Note: the PDK is modified. The flow below ran on ASAP7 with modified .lib files, in which the cells' delays, pin capacitances and power were randomly rescaled. The results are therefore not those of the original ASAP7. The other PDK files (.lef, .gds, wire RC) are unchanged.

`src/rtl/mem_bus_arbiter.sv`:
```
// External memory bus arbiter/sequencer sharing one bus between the fetch and data ports.
// Define MEMARB_RR_EN for round-robin tie-breaking; otherwise the data port wins ties.
module mem_bus_arbiter #(
   parameter int ADDR_W      = 16,
   parameter int DATA_W      = 8,
   parameter int WAIT_CYCLES = 2
) (
   input  logic              clk,
   input  logic              reset,
   input  logic              fetch_req,
   input  logic [ADDR_W-1:0] fetch_addr,
   output logic              fetch_gnt,
   output logic              fetch_done,
   output logic [DATA_W-1:0] fetch_data,
   input  logic              dmem_req,
   input  logic              dmem_we,
   input  logic [ADDR_W-1:0] dmem_addr,
   input  logic [DATA_W-1:0] dmem_wdata,
   output logic              dmem_gnt,
   output logic              dmem_done,
   output logic [DATA_W-1:0] dmem_rdata,
   output logic [ADDR_W-1:0] addr_bus,
   output logic [DATA_W-1:0] data_out,
   output logic              data_oe,
   input  logic [DATA_W-1:0] data_in,
   output logic              ale,
   output logic              psen_n,
   output logic              rd_n,
   output logic              wr_n,
   output logic              busy
);

   typedef enum logic [1:0] {
      ST_IDLE   = 2'd0,
      ST_ADDR   = 2'd1,
      ST_ACCESS = 2'd2,
      ST_DONE   = 2'd3
   } state_t;

   localparam logic       OWN_FETCH = 1'b0;
   localparam logic       OWN_DATA  = 1'b1;
   localparam logic [3:0] WAIT_LOAD = 4'(WAIT_CYCLES - 1);

   state_t            state_r;
   state_t            state_next_s;
   logic              owner_r;
   logic              owner_next_s;
   logic              we_r;
   logic              we_next_s;
   logic [3:0]        cnt_r;
   logic [3:0]        cnt_next_s;
   logic              grant_s;
   logic              last_access_s;
   logic              tie_owner_s;

   logic              fetch_gnt_r;
   logic              fetch_done_r;
   logic [DATA_W-1:0] fetch_data_r;
   logic              dmem_gnt_r;
   logic              dmem_done_r;
   logic [DATA_W-1:0] dmem_rdata_r;
   logic [ADDR_W-1:0] addr_bus_r;
   logic [DATA_W-1:0] data_out_r;
   logic              data_oe_r;
   logic              ale_r;
   logic              psen_n_r;
   logic              rd_n_r;
   logic              wr_n_r;
   logic              busy_r;

`ifdef MEMARB_RR_EN
   logic              last_owner_r;

   assign tie_owner_s = ~last_owner_r;

   // Remember who was granted last so a tie goes to the other requester.
   always_ff @(posedge clk) begin
      if (reset) begin
         last_owner_r <= OWN_FETCH;
      end else if (grant_s) begin
         last_owner_r <= owner_next_s;
      end
   end
`else
   assign tie_owner_s = OWN_DATA;
`endif

   // FSM state, owner, direction and wait-counter register.
   always_ff @(posedge clk) begin
      if (reset) begin
         state_r <= ST_IDLE;
         owner_r <= OWN_FETCH;
         we_r    <= 1'b0;
         cnt_r   <= 4'd0;
      end else begin
         state_r <= state_next_s;
         owner_r <= owner_next_s;
         we_r    <= we_next_s;
         cnt_r   <= cnt_next_s;
      end
   end

   // Next-state, arbitration and wait-counter logic.
   always_comb begin
      state_next_s  = state_r;
      owner_next_s  = owner_r;
      we_next_s     = we_r;
      cnt_next_s    = cnt_r;
      grant_s       = 1'b0;
      last_access_s = 1'b0;
      case (state_r)
         ST_IDLE: begin
            if (fetch_req || dmem_req) begin
               grant_s      = 1'b1;
               state_next_s = ST_ADDR;
               if (fetch_req && dmem_req) begin
                  owner_next_s = tie_owner_s;
               end else if (dmem_req) begin
                  owner_next_s = OWN_DATA;
               end else begin
                  owner_next_s = OWN_FETCH;
               end
               we_next_s = (owner_next_s == OWN_DATA) ? dmem_we : 1'b0;
            end else begin
               state_next_s = ST_IDLE;
            end
         end
         ST_ADDR: begin
            state_next_s = ST_ACCESS;
            cnt_next_s   = WAIT_LOAD;
         end
         ST_ACCESS: begin
            if (cnt_r == 4'd0) begin
               last_access_s = 1'b1;
               state_next_s  = ST_DONE;
            end else begin
               cnt_next_s = cnt_r - 4'd1;
            end
         end
         ST_DONE: begin
            state_next_s = ST_IDLE;
         end
         default: begin
            state_next_s = ST_IDLE;
         end
      endcase
   end

   // Registered bus and handshake outputs, derived from the state being entered.
   always_ff @(posedge clk) begin
      if (reset) begin
         fetch_gnt_r  <= 1'b0;
         fetch_done_r <= 1'b0;
         fetch_data_r <= '0;
         dmem_gnt_r   <= 1'b0;
         dmem_done_r  <= 1'b0;
         dmem_rdata_r <= '0;
         addr_bus_r   <= '0;
         data_out_r   <= '0;
         data_oe_r    <= 1'b0;
         ale_r        <= 1'b0;
         psen_n_r     <= 1'b1;
         rd_n_r       <= 1'b1;
         wr_n_r       <= 1'b1;
         busy_r       <= 1'b0;
      end else begin
         fetch_gnt_r  <= grant_s && (owner_next_s == OWN_FETCH);
         dmem_gnt_r   <= grant_s && (owner_next_s == OWN_DATA);
         ale_r        <= (state_next_s == ST_ADDR);
         psen_n_r     <= !((state_next_s == ST_ACCESS) && (owner_next_s == OWN_FETCH));
         rd_n_r       <= !((state_next_s == ST_ACCESS) && (owner_next_s == OWN_DATA) && !we_next_s);
         wr_n_r       <= !((state_next_s == ST_ACCESS) && (owner_next_s == OWN_DATA) && we_next_s);
         fetch_done_r <= (state_next_s == ST_DONE) && (owner_next_s == OWN_FETCH);
         dmem_done_r  <= (state_next_s == ST_DONE) && (owner_next_s == OWN_DATA);
         data_oe_r    <= (state_next_s != ST_IDLE) && (owner_next_s == OWN_DATA) && we_next_s;
         busy_r       <= (state_next_s != ST_IDLE);
         if (grant_s) begin
            addr_bus_r <= (owner_next_s == OWN_DATA) ? dmem_addr : fetch_addr;
         end
         if (grant_s && (owner_next_s == OWN_DATA) && dmem_we) begin
            data_out_r <= dmem_wdata;
         end
         // Read data is captured on the edge that leaves the final strobe cycle.
         if (last_access_s && (owner_r == OWN_FETCH)) begin
            fetch_data_r <= data_in;
         end
         if (last_access_s && (owner_r == OWN_DATA) && !we_r) begin
            dmem_rdata_r <= data_in;
         end
      end
   end

   assign fetch_gnt  = fetch_gnt_r;
   assign fetch_done = fetch_done_r;
   assign fetch_data = fetch_data_r;
   assign dmem_gnt   = dmem_gnt_r;
   assign dmem_done  = dmem_done_r;
   assign dmem_rdata = dmem_rdata_r;
   assign addr_bus   = addr_bus_r;
   assign data_out   = data_out_r;
   assign data_oe    = data_oe_r;
   assign ale        = ale_r;
   assign psen_n     = psen_n_r;
   assign rd_n       = rd_n_r;
   assign wr_n       = wr_n_r;
   assign busy       = busy_r;

endmodule

```
`config.mk`:
```
export PLATFORM = asap7
export DESIGN_NAME = mem_bus_arbiter
export DESIGN_NICKNAME = d
export VERILOG_FILES = /design/src/rtl/mem_bus_arbiter.sv
export SDC_FILE = /design/constraint.sdc
export NUM_CORES = 1
export LEC_CHECK = 0
export BC_NLDM_LIB_FILES = /design/modified/asap7sc7p5t_AO_RVT_FF_nldm_211120.lib /design/modified/asap7sc7p5t_INVBUF_RVT_FF_nldm_220122.lib /design/modified/asap7sc7p5t_OA_RVT_FF_nldm_211120.lib /design/modified/asap7sc7p5t_SIMPLE_RVT_FF_nldm_211120.lib /design/modified/asap7sc7p5t_SEQ_RVT_FF_nldm_220123.lib
export BUFFER_PORTS_ARGS = -buffer_cell BUFx2_ASAP7_75t_R
export CORE_MARGIN = 1.5
export CORE_UTILIZATION = 41
export CORNER = BC
export CTS_CLUSTER_SIZE = 25
export DETAILED_ROUTE_END_ITERATION = 8
export PLACE_DENSITY = 0.68
export SLEW_MARGIN = 0
export SYNTH_ARGS = -nofsm -noshare
export SYNTH_HDL_FRONTEND = slang
export SYNTH_SLANG_ARGS = --single-unit
```
`constraint.sdc`:
```
# times in ps, capacitances in fF
create_clock -name clk -period 180 [get_ports clk]
set_clock_uncertainty 10 [all_clocks]
set_input_delay 27 -clock clk [delete_from_list [all_inputs] [get_ports clk]]
set_output_delay 27 -clock clk [all_outputs]
set_load 5 [all_outputs]
```
`asap7_excerpts/config.mk`:
```
# Excerpt of asap7/config.mk
# A value set with ?= is a default, which the design's own settings replace.
export DONT_USE_CELLS          = *x1p*_ASAP7* *xp*_ASAP7*
export DONT_USE_CELLS          += SDF* ICG*
export IO_PLACER_H             ?= M4
export IO_PLACER_V             ?= M5
export MIN_ROUTING_LAYER       ?= M2
export MIN_CLK_ROUTING_LAYER   ?= M4
export MAX_ROUTING_LAYER       ?= M7
```
`asap7_excerpts/tech.lef`:
```
# Excerpt of asap7/lef/asap7_tech_1x_201209.lef
LAYER M2
  TYPE ROUTING ;
  DIRECTION HORIZONTAL ;
  WIDTH 0.018 ;
  PITCH 0.045 0.036 ;
END M2
LAYER M3
  TYPE ROUTING ;
  DIRECTION VERTICAL ;
  PITCH 0.036 ;
  WIDTH 0.018 ;
END M3
LAYER M4
  TYPE ROUTING ;
  DIRECTION HORIZONTAL ;
  PITCH 0.048 ;
  WIDTH 0.024 ;
END M4
LAYER M5
  TYPE ROUTING ;
  DIRECTION VERTICAL ;
  PITCH 0.048 ;
  WIDTH 0.024 ;
END M5
LAYER M6
  TYPE ROUTING ;
  DIRECTION HORIZONTAL ;
  PITCH 0.064 ;
  WIDTH 0.032 ;
END M6
LAYER M7
  TYPE ROUTING ;
  DIRECTION VERTICAL ;
  PITCH 0.064 ;
  WIDTH 0.032 ;
  TYPE ROUTING ;
  DIRECTION VERTICAL ;
END M7
# Excerpt of asap7/lef/asap7sc7p5t_28_R_1x_220121a.lef
SITE asap7sc7p5t
  CLASS CORE ;
  SIZE 0.054 BY 0.270 ;
END asap7sc7p5t
```
`asap7_excerpts/setRC.tcl`:
```
# Excerpt of asap7/setRC.tcl
# kohm/um and fF/um, for estimates until the routed wires are extracted.
set_layer_rc -layer M2 -resistance 4.62311E-02 -capacitance 1.84542E-01
set_layer_rc -layer M3 -resistance 3.63251E-02 -capacitance 1.53955E-01
set_layer_rc -layer M4 -resistance 2.03083E-02 -capacitance 1.89434E-01
set_layer_rc -layer M5 -resistance 1.93005E-02 -capacitance 1.71593E-01
set_layer_rc -layer M6 -resistance 1.18619E-02 -capacitance 1.76146E-01
set_layer_rc -layer M7 -resistance 1.25311E-02 -capacitance 1.47030E-01
set_wire_rc -signal -resistance 3.23151E-02 -capacitance 1.73323E-01
set_wire_rc -clock -resistance 5.13971E-02 -capacitance 1.44549E-01
```
`asap7_excerpts/modified/cells.lib`:
```
/* Modified .lib (not the original ASAP7 values) */
/* An excerpt, not the whole library; the values are the modified ones that the flow read. Cells:
   for some kinds of gate, the type with the most instances after synthesis of the first run. Some
   cells of the worst setup path after layout of the first run are included. Some of that path's
   arcs have their delay table, with only the index points near the path's slews and loads. Where
   several tables fit an arc's edges, the slowest sets its delay; tables that set no delay on this
   path are left out. The other tables are samples, cut to their first index points. Units and
   nominal conditions, the same in each file, are given once. Everything else is left out. */
/* /design/modified/asap7sc7p5t_AO_RVT_FF_nldm_211120.lib (modified) */
library (asap7sc7p5t_AO_RVT_FF_nldm_211120) {
  delay_model : table_lookup;
  capacitive_load_unit (1,ff);
  leakage_power_unit : "1pW";
  time_unit : "1ps";
  voltage_unit : "1V";
  input_threshold_pct_fall : 50;
  input_threshold_pct_rise : 50;
  nom_voltage : 0.77;
  output_threshold_pct_fall : 50;
  output_threshold_pct_rise : 50;
  slew_lower_threshold_pct_fall : 10;
  slew_lower_threshold_pct_rise : 10;
  slew_upper_threshold_pct_fall : 90;
  slew_upper_threshold_pct_rise : 90;
  lu_table_template (delay_template_7x7_x1) {
    variable_1 : input_net_transition;
    variable_2 : total_output_net_capacitance;
  }
  power_lut_template (power_template_7x7_x1) {
    variable_1 : input_transition_time;
    variable_2 : total_output_net_capacitance;
  }
  cell (AO21x1_ASAP7_75t_R) {
    area : 0.08748;
    leakage_power () {
      value : 42.6479;
    }
    pin (Y) {
      direction : output;
      function : "(A1 * A2) + (B)";
      max_capacitance : 46.08;
      timing () {
        related_pin : "B";
        timing_sense : positive_unate;
        timing_type : combinational;
        when : "(!A1 * A2)";
        cell_rise (delay_template_7x7_x1) {
          index_1 ("5, 10");
          index_2 ("0.72, 1.44, 2.88");
          values ( \
            "7.03324, 8.48484, 11.149", \
            "8.04562, 9.47811, 12.1506" \
          );
        }
      }
      internal_power () {
        related_pin : "B";
        when : "(!A1 * !A2)";
        rise_power (power_template_7x7_x1) {
          index_1 ("5, 10");
          index_2 ("0.72, 1.44, 2.88");
          values ( \
            "0.139511, 0.146074, 0.151766", \
            "0.132812, 0.138212, 0.144104" \
          );
        }
      }
    }
    pin (A1) {
      direction : input;
      capacitance : 0.688209;
    }
    pin (A2) {
      direction : input;
      capacitance : 0.703932;
    }
    pin (B) {
      direction : input;
      capacitance : 0.704254;
    }
  }
}
/* /design/modified/asap7sc7p5t_INVBUF_RVT_FF_nldm_220122.lib (modified) */
library (asap7sc7p5t_INVBUF_RVT_FF_nldm_211120) {
  lu_table_template (delay_template_7x7_x1) {
    variable_1 : input_net_transition;
    variable_2 : total_output_net_capacitance;
  }
  cell (BUFx2_ASAP7_75t_R) {
    area : 0.0729;
    leakage_power () {
      value : 78.2807;
    }
    pin (Y) {
      direction : output;
      function : "A";
      max_capacitance : 92.16;
      timing () {
        related_pin : "A";
        timing_sense : positive_unate;
        timing_type : combinational;
        cell_rise (delay_template_7x7_x1) {
          index_1 ("5, 10, 20");
          index_2 ("1.44, 2.88, 5.76");
          values ( \
            "10.5231, 12.4196, 15.7825", \
            "11.7875, 13.6792, 17.0441", \
            "14.0283, 15.9082, 19.2646" \
          );
        }
      }
    }
    pin (A) {
      direction : input;
      capacitance : 0.698221;
    }
  }
  cell (INVx1_ASAP7_75t_R) {
    area : 0.04374;
    leakage_power () {
      value : 17.9389;
    }
    pin (Y) {
      direction : output;
      function : "!A";
      max_capacitance : 46.08;
    }
    pin (A) {
      direction : input;
      capacitance : 0.642693;
    }
  }
  cell (INVx2_ASAP7_75t_R) {
    area : 0.05832;
    pin (Y) {
      direction : output;
      function : "!A";
      max_capacitance : 92.16;
      timing () {
        related_pin : "A";
        timing_sense : negative_unate;
        timing_type : combinational;
        cell_rise (delay_template_7x7_x1) {
          index_1 ("10, 20, 40");
          index_2 ("2.88, 5.76");
          values ( \
            "10.0645, 14.5499", \
            "13.2902, 18.6899", \
            "17.6423, 24.9689" \
          );
        }
      }
    }
    pin (A) {
      direction : input;
      capacitance : 1.24122;
    }
  }
}
/* /design/modified/asap7sc7p5t_OA_RVT_FF_nldm_211120.lib (modified) */
library (asap7sc7p5t_OA_RVT_FF_nldm_211120) {
  lu_table_template (delay_template_7x7_x1) {
    variable_1 : input_net_transition;
    variable_2 : total_output_net_capacitance;
  }
  power_lut_template (power_template_7x7_x1) {
    variable_1 : input_transition_time;
    variable_2 : total_output_net_capacitance;
  }
  cell (OA211x2_ASAP7_75t_R) {
    area : 0.11664;
    leakage_power () {
      value : 68.1194;
    }
    pin (Y) {
      direction : output;
      function : "(A1 * B * C) + (A2 * B * C)";
      max_capacitance : 92.16;
      timing () {
        related_pin : "A1";
        timing_sense : positive_unate;
        timing_type : combinational;
        cell_rise (delay_template_7x7_x1) {
          index_1 ("5, 10");
          index_2 ("1.44, 2.88");
          values ( \
            "15.8744, 18.2397", \
            "17.0385, 19.3253" \
          );
        }
      }
      internal_power () {
        related_pin : "C";
        when : "(!A1 * A2 * B)";
        rise_power (power_template_7x7_x1) {
          index_1 ("5, 10");
          index_2 ("1.44, 2.88");
          values ( \
            "0.278152, 0.285423", \
            "0.275572, 0.282598" \
          );
        }
      }
    }
    pin (A1) {
      direction : input;
      capacitance : 0.579048;
    }
    pin (A2) {
      direction : input;
      capacitance : 0.610348;
    }
    pin (B) {
      direction : input;
      capacitance : 0.467608;
    }
    pin (C) {
      direction : input;
      capacitance : 0.478569;
    }
  }
}
/* /design/modified/asap7sc7p5t_SIMPLE_RVT_FF_nldm_211120.lib (modified) */
library (asap7sc7p5t_SIMPLE_RVT_FF_nldm_250407) {
  lu_table_template (delay_template_7x7) {
    variable_1 : input_net_transition;
    variable_2 : total_output_net_capacitance;
  }
  cell (AND2x2_ASAP7_75t_R) {
    area : 0.08748;
    cell_leakage_power : 51.1781;
    leakage_power () {
      value : 51.1781;
    }
    pin (Y) {
      direction : output;
      function : "(A * B)";
      max_capacitance : 92.16;
    }
    pin (A) {
      direction : input;
      capacitance : 0.588148;
    }
    pin (B) {
      direction : input;
      capacitance : 0.600091;
    }
  }
  cell (AND4x2_ASAP7_75t_R) {
    area : 0.11664;
    pin (Y) {
      direction : output;
      function : "(A * B * C * D)";
      max_capacitance : 92.16;
      timing () {
        related_pin : "C";
        timing_sense : positive_unate;
        timing_type : combinational;
        cell_rise (delay_template_7x7) {
          index_1 ("20, 40, 80");
          index_2 ("5.76, 11.52, 23.04");
          values ( \
            "34.5939, 43.036, 58.1327", \
            "37.1241, 45.5986, 60.7361", \
            "41.1014, 49.7308, 65.0255" \
          );
        }
      }
      timing () {
        related_pin : "D";
        timing_sense : positive_unate;
        timing_type : combinational;
        cell_rise (delay_template_7x7) {
          index_1 ("40, 80, 160");
          index_2 ("1.44, 2.88");
          values ( \
            "27.8342, 30.9402", \
            "30.1337, 33.305", \
            "33.7405, 37.0429" \
          );
        }
      }
    }
    pin (A) {
      direction : input;
      capacitance : 0.683122;
    }
    pin (B) {
      direction : input;
      capacitance : 0.638188;
    }
    pin (C) {
      direction : input;
      capacitance : 0.635822;
    }
    pin (D) {
      direction : input;
      capacitance : 0.654262;
    }
  }
  cell (NAND2x1_ASAP7_75t_R) {
    area : 0.08748;
    cell_leakage_power : 67.9112;
    leakage_power () {
      value : 67.9112;
    }
    pin (Y) {
      direction : output;
      function : "(!A) + (!B)";
      max_capacitance : 46.08;
      timing () {
        related_pin : "A";
        timing_sense : negative_unate;
        timing_type : combinational;
        cell_rise (delay_template_7x7) {
          index_1 ("5, 10, 20");
          index_2 ("0.72, 1.44, 2.88");
          values ( \
            "5.19581, 6.53732, 9.14503", \
            "6.29397, 7.64349, 10.269", \
            "8.23718, 9.8429, 12.5719" \
          );
        }
      }
    }
    pin (A) {
      direction : input;
      capacitance : 1.20846;
    }
    pin (B) {
      direction : input;
      capacitance : 1.21022;
    }
  }
  cell (NOR2x1_ASAP7_75t_R) {
    area : 0.08748;
    cell_leakage_power : 22.9365;
    leakage_power () {
      value : 22.9365;
    }
    pin (Y) {
      direction : output;
      function : "(!A * !B)";
      max_capacitance : 46.08;
      timing () {
        related_pin : "A";
        timing_sense : negative_unate;
        timing_type : combinational;
        cell_rise (delay_template_7x7) {
          index_1 ("5, 10, 20");
          index_2 ("0.72, 1.44, 2.88");
          values ( \
            "4.73646, 6.05516, 8.63438", \
            "5.58723, 6.94802, 9.54015", \
            "6.68329, 8.30574, 11.186" \
          );
        }
      }
    }
    pin (A) {
      direction : input;
      capacitance : 1.11123;
    }
    pin (B) {
      direction : input;
      capacitance : 1.12627;
    }
  }
  cell (OR3x1_ASAP7_75t_R) {
    area : 0.08748;
    cell_leakage_power : 72.0786;
    leakage_power () {
      value : 72.0786;
    }
    pin (Y) {
      direction : output;
      function : "(A) + (B) + (C)";
      max_capacitance : 46.08;
      timing () {
        related_pin : "A";
        timing_sense : positive_unate;
        timing_type : combinational;
        cell_rise (delay_template_7x7) {
          index_1 ("5, 10, 20");
          index_2 ("0.72, 1.44, 2.88");
          values ( \
            "7.88857, 9.53222, 12.613", \
            "8.99984, 10.6456, 13.7323", \
            "10.5177, 12.1872, 15.3161" \
          );
        }
      }
    }
    pin (A) {
      direction : input;
      capacitance : 0.679843;
    }
    pin (B) {
      direction : input;
      capacitance : 0.637714;
    }
    pin (C) {
      direction : input;
      capacitance : 0.672119;
    }
  }
  cell (XNOR2x2_ASAP7_75t_R) {
    area : 0.16038;
    cell_leakage_power : 74.0952;
    leakage_power () {
      value : 74.0952;
    }
    pin (Y) {
      direction : output;
      function : "(A * B) + (!A * !B)";
      max_capacitance : 92.16;
      timing () {
        related_pin : "A";
        timing_sense : non_unate;
        timing_type : combinational;
        cell_rise (delay_template_7x7) {
          index_1 ("5, 10");
          index_2 ("1.44, 2.88, 5.76");
          values ( \
            "22.3941, 24.8429, 29.2394", \
            "23.642, 26.0966, 30.4886" \
          );
        }
      }
    }
    pin (A) {
      direction : input;
      capacitance : 1.38527;
    }
    pin (B) {
      direction : input;
      capacitance : 1.29836;
    }
  }
}
/* /design/modified/asap7sc7p5t_SEQ_RVT_FF_nldm_220123.lib (modified) */
library (asap7sc7p5t_SEQ_RVT_FF_nldm_220123) {
  lu_table_template (delay_template_7x7) {
    variable_1 : input_net_transition;
    variable_2 : total_output_net_capacitance;
  }
  power_lut_template (passive_power_template_7x1) {
    variable_1 : input_transition_time;
  }
  cell (DFFHQNx1_ASAP7_75t_R) {
    area : 0.2916;
    leakage_power () {
      value : 119.051;
    }
    pin (QN) {
      direction : output;
      function : "IQN";
      max_capacitance : 46.08;
      timing () {
        related_pin : "CLK";
        timing_sense : non_unate;
        timing_type : rising_edge;
        cell_fall (delay_template_7x7) {
          index_1 ("10, 20");
          index_2 ("2.88, 5.76, 11.52");
          values ( \
            "43.095, 51.954, 66.7169", \
            "45.8049, 54.6668, 69.46" \
          );
        }
      }
    }
    pin (CLK) {
      direction : input;
      capacitance : 0.495909;
      internal_power () {
        when : "(!D * !QN)";
        fall_power (passive_power_template_7x1) {
          index_1 ("5, 10, 20");
          values ( \
            "0.985416, 0.977462, 0.970383" \
          );
        }
      }
    }
    pin (D) {
      direction : input;
      capacitance : 0.590282;
    }
    ff (IQN,IQNN) {
      clocked_on : "CLK";
      next_state : "!D";
    }
  }
}
```
# results with the modified .lib
* Use of the excerpt's cells after synthesis of the first run *
instances and area
  library cell      number  total area (um^2)
  DFFHQNx1          58      16.913
  INVx1             57      2.493
  OA211x2           42      4.899
  AO21x1            33      2.887
  NAND2x1           29      2.537
  AND2x2            21      1.837
  BUFx2             10      0.729
  OR3x1             6       0.525
  NOR2x1            4       0.350
  AND4x2            3       0.350
  XNOR2x2           1       0.160
  INVx2             1       0.058
  other types (13)  33      3.674
  all cells         298     37.412

* Slew, load and delay along the final worst setup path of the first run *
Loads are pin plus wire capacitance. Wire resistance can move a delay away from a plain table lookup.

start of the path
  path kind = flip-flop to flip-flop
  launch clock arrival = 37.2 ps

arcs
  library cell  arc        edge in and out  input wire delay (ps)  input transition (ps)  fanout  output load (fF)  arc delay (ps)  arrival at the output (ps)
  DFFHQNx1      CLK to QN  rise to fall     0.0                    17.3                   4       4.20              49.0            86.2
  INVx2         A to Y     fall to rise     0.3                    32.4                   5       3.91              18.2            104.7
  AND4x2        C to Y     rise to rise     0.2                    23.3                   13      11.64             42.9            147.8
  AND4x2        D to Y     rise to rise     1.5                    41.7                   1       0.75              26.4            175.7
  AO21x1        B to Y     rise to rise     0.1                    9.2                    1       0.64              7.7             183.5

at the end point
  data arrival time = 183.6 ps
  data required time = 198.9 ps
  setup slack = 15.4 ps

# results with the modified .lib
==> impl_metrics.toml, run 1 <==
[global_route]
m3_usage = 0.112
globalRoutem4Util = 0.0329
gr-total-overflow = 0
gr-usage-m2 = 0.145
grt_max_degree = 34
grt_pass1_wl_mm = 1.38
grtUsageTotal = 0.0660
busiest_layer = "M2"
grt_pass1_vias = 2840

[timing]
rsz0062_at_grt = "false"
setup_viol = 0
slew_headroom = 0.866
min_period_over_period = 0.915
worst_slew_pin_slew_ps = 43.0
fin_crit_ps = 165
drv_slew = 0
max_freq_mhz = 6070
hold_viol = 0
tns_ps = 0

[yosys]
synth_seq_cells = 58
netlist_instances = 298
synth-seq-area-share = 0.452
synth_area_um2 = 37.4
yosys_warnings = 1
async_reset_ff_frac = 0
synthFlopType = "DFFHQNx1"
synthDistinctLibCells = 25
synth_top_cell_by_area = "DFFHQNx1"
syn-num-nets = 351
avgSynthCellArea_um2 = 0.126
synth_area_leaders = "DFFHQNx1, OA211x2, AO21x1"
yosysTopAreaCellShare = 0.452

[worst_hold_path]
min_path_type = "primary input to flop"
hold_depth = 3

[clock_network]
cts_num_sinks = 58
tritoncts = "built"
cts_buffer_depth = 2
clk_pin_slew_ps = 17
insertion_delay_ps = 37
numCtsBuffers = 9
htree_levels = 3
clockRootBuffer = "BUFx2"
cts_setup_buffers = 0

[worst_setup_path]
critPathMaxStageDelay_ps = 49
cpLargestDelayFamily = "simple AND/OR/NAND/NOR gates"
path_common_cell = "AND4x2"
crit_slowest_cell = "DFFHQNx1"
worstPathMaxFanout = 13
start_kind = "flop"
worstSetupPathType = "flop to flop"
crit_buf_inv = 1
crit_path_end_kind = "flop"
r2r.worst_path.cells = 4
crit_chain = "INVx2 -> AND4x2 -> AND4x2 -> AO21x1"
crit_cells = 4
cp_data_required_time_ps = 199
cp.arrival_ps = 184

[route]
firstDrtPassIters = 3
first_iter_violations = 55
num_vias = 3004
drt-wirelength-per-cell_um = 1.68
ant_nets = 0
routed_wirelength_um = 841
via_per_inst = 6.00
drcViolationCount = 0

[place]
port-buffer-count = 102
gp_congestion = 0.515
hpwl_um = 634
dpl_cell_area_um2 = 46.4
placedCellCount = 461

[layout]
nFillCells = 483
insertedDiodeCount = 0
fin_area_um2 = 49.6
drive_above_1_share = 0.538
layout.cells.non_filler = 501
syn2layout_area_growth_pct = 32.5
fin_nets = 483

[power_and_ir_drop]
max-vdd-ir-drop_v = 0.00839
power.total_uw = 1910
p_leak_uw = 0.0238
power_density_nw_per_um2 = 38600

[run]
maxCapViolCount = 0

[die]
dieArea_um2 = 158
die_w_um = 12.6
rows = 34
die_y_um = 12.6
pin_count = 103
start_util = 0.429
coreArea_um2 = 87.2

[run_status]
status = "completed"
[repair_timing]
| action | CTS | global route |
|---|---|---|
| gates resized for setup | 0 | 0 |
| endpoints found under the hold margin | 29 | 7 |
| hold buffers | 19 | 7 |
[final timing paths]
| check | from | end | slack [ps] |
|---|---|---|---|
| worst max register to register | state_r[1] | dmem_rdata[3] | 15 |
| worst min-delay path | fetch_addr[10] | addr_bus[10] | 1 |
| worst min register to register | dmem_rdata[3] | dmem_rdata[3] | 33 |
| worst max-delay path | state_r[1] | dmem_rdata[3] | 15 |
[layer usage]
metal  vias up  wire length, um
M5           2               69
M4          68               88
M6           0                0
M2        1522              341
M1        1236                -
M3         176              341
M7           -                0
[flip-flops by register name (all words and copies together) (netlist names)]
| register | flops |
|---|---|
| ale | 1 |
| fetch_done | 1 |
| fetch_gnt | 1 |
| state_r | 2 |
| psen_n | 1 |
| we_r | 1 |
| owner_r | 1 |
| dmem_gnt | 1 |
| addr_bus | 16 |
| data_oe | 1 |
| rd_n | 1 |
| dmem_rdata | 8 |
| wr_n | 1 |
| data_out | 8 |
| dmem_done | 1 |
| cnt_r | 4 |
| fetch_data | 8 |
| busy | 1 |
[power breakdown]
part           leakage [uW]  internal [uW]  switching [uW]
logic                0.0156            347             369
registers           0.00736            833            47.3
clock network      0.000817            147             170
[cells by family (layout without fill, tap and decap cells)]
family	count (synthesis)	in the layout	share of synthesized area
buf+inv	77	212	0.113
simple gates	78	78	0.196
flops	58	58	0.452
compound gates	83	83	0.231
xor+xnor	2	2	0.00857
[cell usage in the layout (no fill, tap or decap), types with 2 or more instances in the layout]
cell / n
BUFx2: 137
DFFHQNx1: 58
INVx1: 57
OA211x2: 42
AO21x1: 33
NAND2x1: 29
AND2x2: 21
BUFx3: 8
AND3x1: 6
OA21x2: 6
OR3x1: 6
NOR2x1: 4
OR4x1: 4
AND4x2: 3
INVx3: 3
BUFx8: 3
BUFx6f: 3
OAI21x1: 2
[Yosys cell counts, types with 2 or more instances]
cell type and count:
AND2x2 21, AND3x1 6, AND4x2 3, AO21x1 33, BUFx2 10, BUFx3 5
BUFx6f 3, DFFHQNx1 58, INVx1 57, NAND2x1 29, NOR2x1 4, OA211x2 42
OA21x2 6, OAI21x1 2, OR3x1 6, OR4x1 4
[worst min-delay path: stages]
cell and delay, ps:
BUFx2 9, AO21x1 9, OA211x2 17
[metrics by stage]
step / utilization / hold slack (ps) / setup WS, ps
after floorplan: - / 19.3 / 13.0
after global placement: 0.531 / 30.7 / 17.1
after detailed placement: 0.531 / 31.0 / 14.0
after CTS: 0.563 / 0.613 / 16.5
after global routing: 0.568 / 0.0507 / 11.1
final: 0.568 / 1.39 / 15.4
[layout make-up]
cell class / count / area [um2] / area share
Sequential cell: 58 / 16.9 / 0.341
Multi-Input combinational cell: 163 / 16.3 / 0.328
Timing Repair Buffer: 139 / 10.5 / 0.211
Inverter: 59 / 2.62 / 0.0529
Tap cell: 68 / 1.98 / 0.0400
Clock buffer: 12 / 1.18 / 0.0238
Clock inverter: 2 / 0.146 / 0.00294
Power figures use the tool's default switching activity.
==> inputs of run 2 (changes only) <==
- MAX_ROUTING_LAYER: not set -> M5
# results with the modified .lib
==> run 2 against run 1 <==
Net effect:
- combinational power rose by 0.7%
- critical path type unchanged
- sequential power barely moved
- largest cell class unchanged
- sequential share of layout area fell by 0.53 points
==> impl_metrics.toml, run 2 (same netlist as run 1, synthesis figures left out) <==
[run_status]
status = "completed"

[route]
first_iter_violations = 73
num_vias = 2984
drt-wirelength-per-cell_um = 1.71
m4WireLength_um = 74
wl_m3_um = 354
ant_nets = 0
drcViolationCount = 0
wl_m2_um = 364
via_per_inst = 5.85
firstDrtPassIters = 3
routed_wirelength_um = 870

[layout]
insertedDiodeCount = 0
largest_reg_flops = 16
mostFrequentLayoutCell = "BUFx2"
drive_above_1_share = 0.548
mostFrequentLayoutCells = "BUFx2, DFFHQNx1, INVx1"
nFillCells = 484
fin_area_um2 = 50.4
fin_nets = 490
syn2layout_area_growth_pct = 34.6

[clock_network]
htree_levels = 3
numCtsBuffers = 9
clockRootBuffer = "BUFx2"
cts_num_sinks = 58
tritoncts = "built"
clk_pin_slew_ps = 19
cts_buffer_depth = 2
insertion_delay_ps = 37

[worst_hold_path]
min_path_type = "primary input to flop"

[global_route]
grtUsageTotal = 0.0853
gr-usage-m2 = 0.148
grt_pass1_wl_mm = 1.36
gr-total-overflow = 0
globalRoutem4Util = 0.0270
busiest_layer = "M2"
m3_usage = 0.108
grt_pass1_vias = 2885
grt_max_degree = 34

[power_and_ir_drop]
combPwrFrac = 0.367
swShare = 0.307
power_frac_seq = 0.448
power_density_nw_per_um2 = 39000
p_leak_uw = 0.0243
p_clk_frac = 0.185
max-vdd-ir-drop_v = 0.0104
p_sw_uw = 603
p_int_uw = 1360

[run]
maxCapViolCount = 0

[worst_setup_path]
worstPathMaxFanout = 13
critPathMaxStageDelay_ps = 50
cp.arrival_ps = 189
crit_chain = "INVx2 -> AND4x2 -> NAND2x1 -> OA211x2"
crit_slowest_cell = "DFFHQNx1"
cp_data_required_time_ps = 205
crit_path_end_kind = "flop"
start_kind = "flop"
worstSetupPathType = "flop to flop"

[place]
hpwl_um = 636
port-buffer-count = 102
gp_congestion = 0.561
dpl_cell_area_um2 = 46.4

[timing]
setup_viol = 0
min_period_over_period = 0.910
max_freq_mhz = 6100
slew_headroom = 0.868
worst_slew_pin_slew_ps = 42.1
fin_crit_ps = 164
drv_slew = 0
hold_viol = 0
tns_ps = 0
rsz0062_at_grt = "false"

[die]
rows = 34
coreArea_um2 = 87.2
dieArea_um2 = 158
pin_count = 103
die_w_um = 12.6
start_util = 0.429
die_y_um = 12.6
[run 2: cell count changes in the layout (fill, tap and decap cells not counted)]
cell and change:
BUFx2 +7, BUFx6f +3, INVx3 -1, INVx4 +1
BUFx8 -1
[run 2: worst max-delay path: cells and delay by family (launching register included)]
kind	cells	cell delay [ps]
simple gates	2	60
flops	1	50
compound gates	1	22
buf+inv	1	18
[run 2: cell type report]
type	instances	area [um2]	share of cell area
flip-flops and latches	58	16.9	0.336
clock buffers	14	1.44	0.0287
repair buffers	146	11.0	0.218
well taps	68	1.98	0.0394
inverters	59	2.62	0.0521
clock inverters	2	0.160	0.00318
multi-input cells	163	16.3	0.323
[run 2: final timing paths]
| kind | from | endpoint | slack, ps | cells after the start |
|---|---|---|---|---|
| hold / removal | data_in[4] | dmem_rdata[4] | 2 | 3 |
| setup / recovery | state_r[1] | dmem_rdata[5] | 16 | 4 |
| setup reg to reg | state_r[1] | dmem_rdata[5] | 16 | 4 |
| hold reg to reg | dmem_rdata[3] | dmem_rdata[3] | 33 | 2 |
[run 2: per-stage QoR]
stage	power (uW)	worst slack, ps	std cells	hold WS (ps)	utilization
detailed placement	1610	14.4	461	31.0	0.531
CTS	1970	16.3	500	0.0507	0.569
finish	1960	16.1	510	2.37	0.577
floorplan	1470	13.0	298	19.3	-
global route	2020	11.9	510	0.259	0.577
global placement	1610	17.0	461	30.4	0.531
[run 2: power groups by stage]
stage | Combinational (uW) | Clock, uW | Sequential [uW]
2_1_floorplan | 563 | 0 | 908
3_3_place_gp | 703 | 0 | 904
3_5_place_dp | 705 | 0 | 905
4_1_cts | 719 | 369 | 880
5_1_grt | 751 | 382 | 883
6_report | 721 | 364 | 880
[run 2: metal layers]
metal	share of wire	up-vias
M7	0	-
M5	0.087	0
M4	0.085	68
M6	0	0
M3	0.41	160
M2	0.42	1504
M1	-	1252
[run 2: what timing repair did]
action / in CTS / in global routing
endpoints found under the hold margin: 33 / 10
setup buffers: 0 / 0
endpoints found under the setup margin: 0 / 0
hold buffers: 23 / 10
resized for setup: 0 / 0
==> inputs of run 3 (changes only) <==
- HOLD_SLACK_MARGIN: not set -> 5.0
- REMOVE_ABC_BUFFERS: not set -> 1
# results with the modified .lib
==> run 3 against run 2 <==
Net effect:
- final cell count is 4.3% higher
- combinational power is 2% higher
- maximum frequency is 2.2% lower
- critical endpoint is now addr_bus[9]
- largest power group unchanged
- worst setup slack worse by 3.7 ps
- final area is 2.4% higher
- highest routed layer unchanged
- first-iteration DRC count is 34% lower
- core utilization is 1.4 points higher
- critical path type unchanged
==> impl_metrics.toml, run 3 (same netlist as run 1, synthesis figures left out) <==
[run_status]
status = "completed"

[die]
coreArea_um2 = 87.2
die_y_um = 12.6
rows = 34
start_util = 0.429
die_w_um = 12.6
dieArea_um2 = 158
pin_count = 103

[clock_network]
post_cts_resized = 0
clockRootBuffer = "BUFx2"
ctsHoldBuffers = 53
insertion_delay_ps = 37
cts_setup_buffers = 0
numCtsBuffers = 9
clk_pin_slew_ps = 18
tritoncts = "built"
cts_buffer_depth = 2
cts_num_sinks = 58
htree_levels = 3

[worst_setup_path]
r2r-start = "state_r[0]"
worstSetupPathType = "flop to flop"
rrSetupSlack_ps = 12
r2r-end = "addr_bus[9]"
crit_path_end_kind = "flop"
r2r.worst_path.cells = 6
worstPathMaxFanout = 33
cp_data_required_time_ps = 199
cp.arrival_ps = 186
start_kind = "flop"

[global_route]
m3_usage = 0.116
grt_max_degree = 34
globalRoutem4Util = 0.0314
grt_pass1_wl_mm = 1.46
grt_pass1_vias = 3076
gr-total-overflow = 0
busiest_layer = "M2"
grtUsageTotal = 0.0902
gr-usage-m2 = 0.166

[timing]
rsz0062_at_grt = "false"
max_freq_mhz = 5970
slew_headroom = 0.849
min_period_over_period = 0.931
setup_viol = 0
drv_slew = 0
holdWs_ps = 8.97
hold_viol = 0
fin_crit_ps = 168
worst_slew_pin_slew_ps = 48.4

[layout]
nFillCells = 465
insertedDiodeCount = 0
syn2layout_area_growth_pct = 37.9
mostFrequentLayoutCells = "BUFx2, INVx1, DFFHQNx1"
drive_above_1_share = 0.565
mostFrequentLayoutCell = "BUFx2"
fin_nets = 512
largest_reg_flops = 16

[place]
gp_congestion = 0.557
hpwl_um = 633
port-buffer-count = 102

[route]
drt-wirelength-per-cell_um = 1.65
firstDrtPassIters = 3
num_vias = 3162
drcViolationCount = 0
via_per_inst = 5.94
ant_nets = 0
first_iter_violations = 48
routed_wirelength_um = 877

[power_and_ir_drop]
power.total_uw = 1910
max-vdd-ir-drop_v = 0.00943
power_density_nw_per_um2 = 37000
p_leak_uw = 0.0248

[run]
maxCapViolCount = 0

[worst_hold_path]
whs_endpoint = "ale"
hold_depth = 3
min_path_type = "primary input to flop"
min_from = "fetch_req"
==> run 3: cell types whose count changed in the layout (fill, tap and decap cells not counted), sizes merged <==
cell | previous run | this run
INV | 61 | 65
BUF | 160 | 178
==> run 3: worst max-delay path by stage <==
stage,to,from,cells after the start,slack [ps]
2_1_floorplan,data_oe,state_r[0],4,-36
3_3_place_gp,data_oe,state_r[0],5,17
3_5_place_dp,data_oe,state_r[0],5,15
4_1_cts,data_oe,state_r[0],5,18
5_1_grt,addr_bus[9],state_r[0],6,9
6_report,addr_bus[9],state_r[0],6,12
==> run 3: layer usage <==
metal	vias to the layer above	wire length (um)
M4	64	94
M1	1296	-
M7	-	0
M2	1594	366
M5	0	53
M3	208	362
M6	0	0
==> run 3: area by class of cell <==
cell class                 instances  area (um2)  area share
timing repair buffer             168        12.6       0.243
sequential                        58        16.9       0.328
tap                               68        1.98      0.0384
multi-input combinational        163        16.3       0.315
clock buffer                      10       0.831      0.0161
clock inverter                     6       0.408     0.00791
inverter                          59        2.62      0.0509
==> run 3: stage by stage <==
stage | std cells | setup WS [ps] | TNS (ps) | area, um2 | utilization
2_1_floorplan | 280 | -35.6 | -866 | 35.8 | -
6_report | 532 | 12.4 | 0 | 51.6 | 0.591
3_5_place_dp | 463 | 15.2 | 0 | 46.5 | 0.533
3_3_place_gp | 463 | 17.5 | 0 | 46.5 | 0.533
5_1_grt | 532 | 8.78 | 0 | 51.6 | 0.591
4_1_cts | 532 | 17.8 | 0 | 51.6 | 0.591
==> run 3: critical path, stage by stage (launching register included) <==
cell and delay (ps):
DFFHQNx1 54, BUFx3 18, AND2x4 15, OAI21x1 8, BUFx6f 16, NAND2x1 9
OA211x2 16
==> run 3: power breakdown <==
group | leakage, uW | switching [uW] | total, uW | internal [uW]
Combinational | 0.0168 | 373 | 733 | 360
Sequential | 0.00736 | 49.9 | 882 | 832
Clock | 0.000633 | 187 | 296 | 108
Total | 0.0248 | 610 | 1910 | 1300
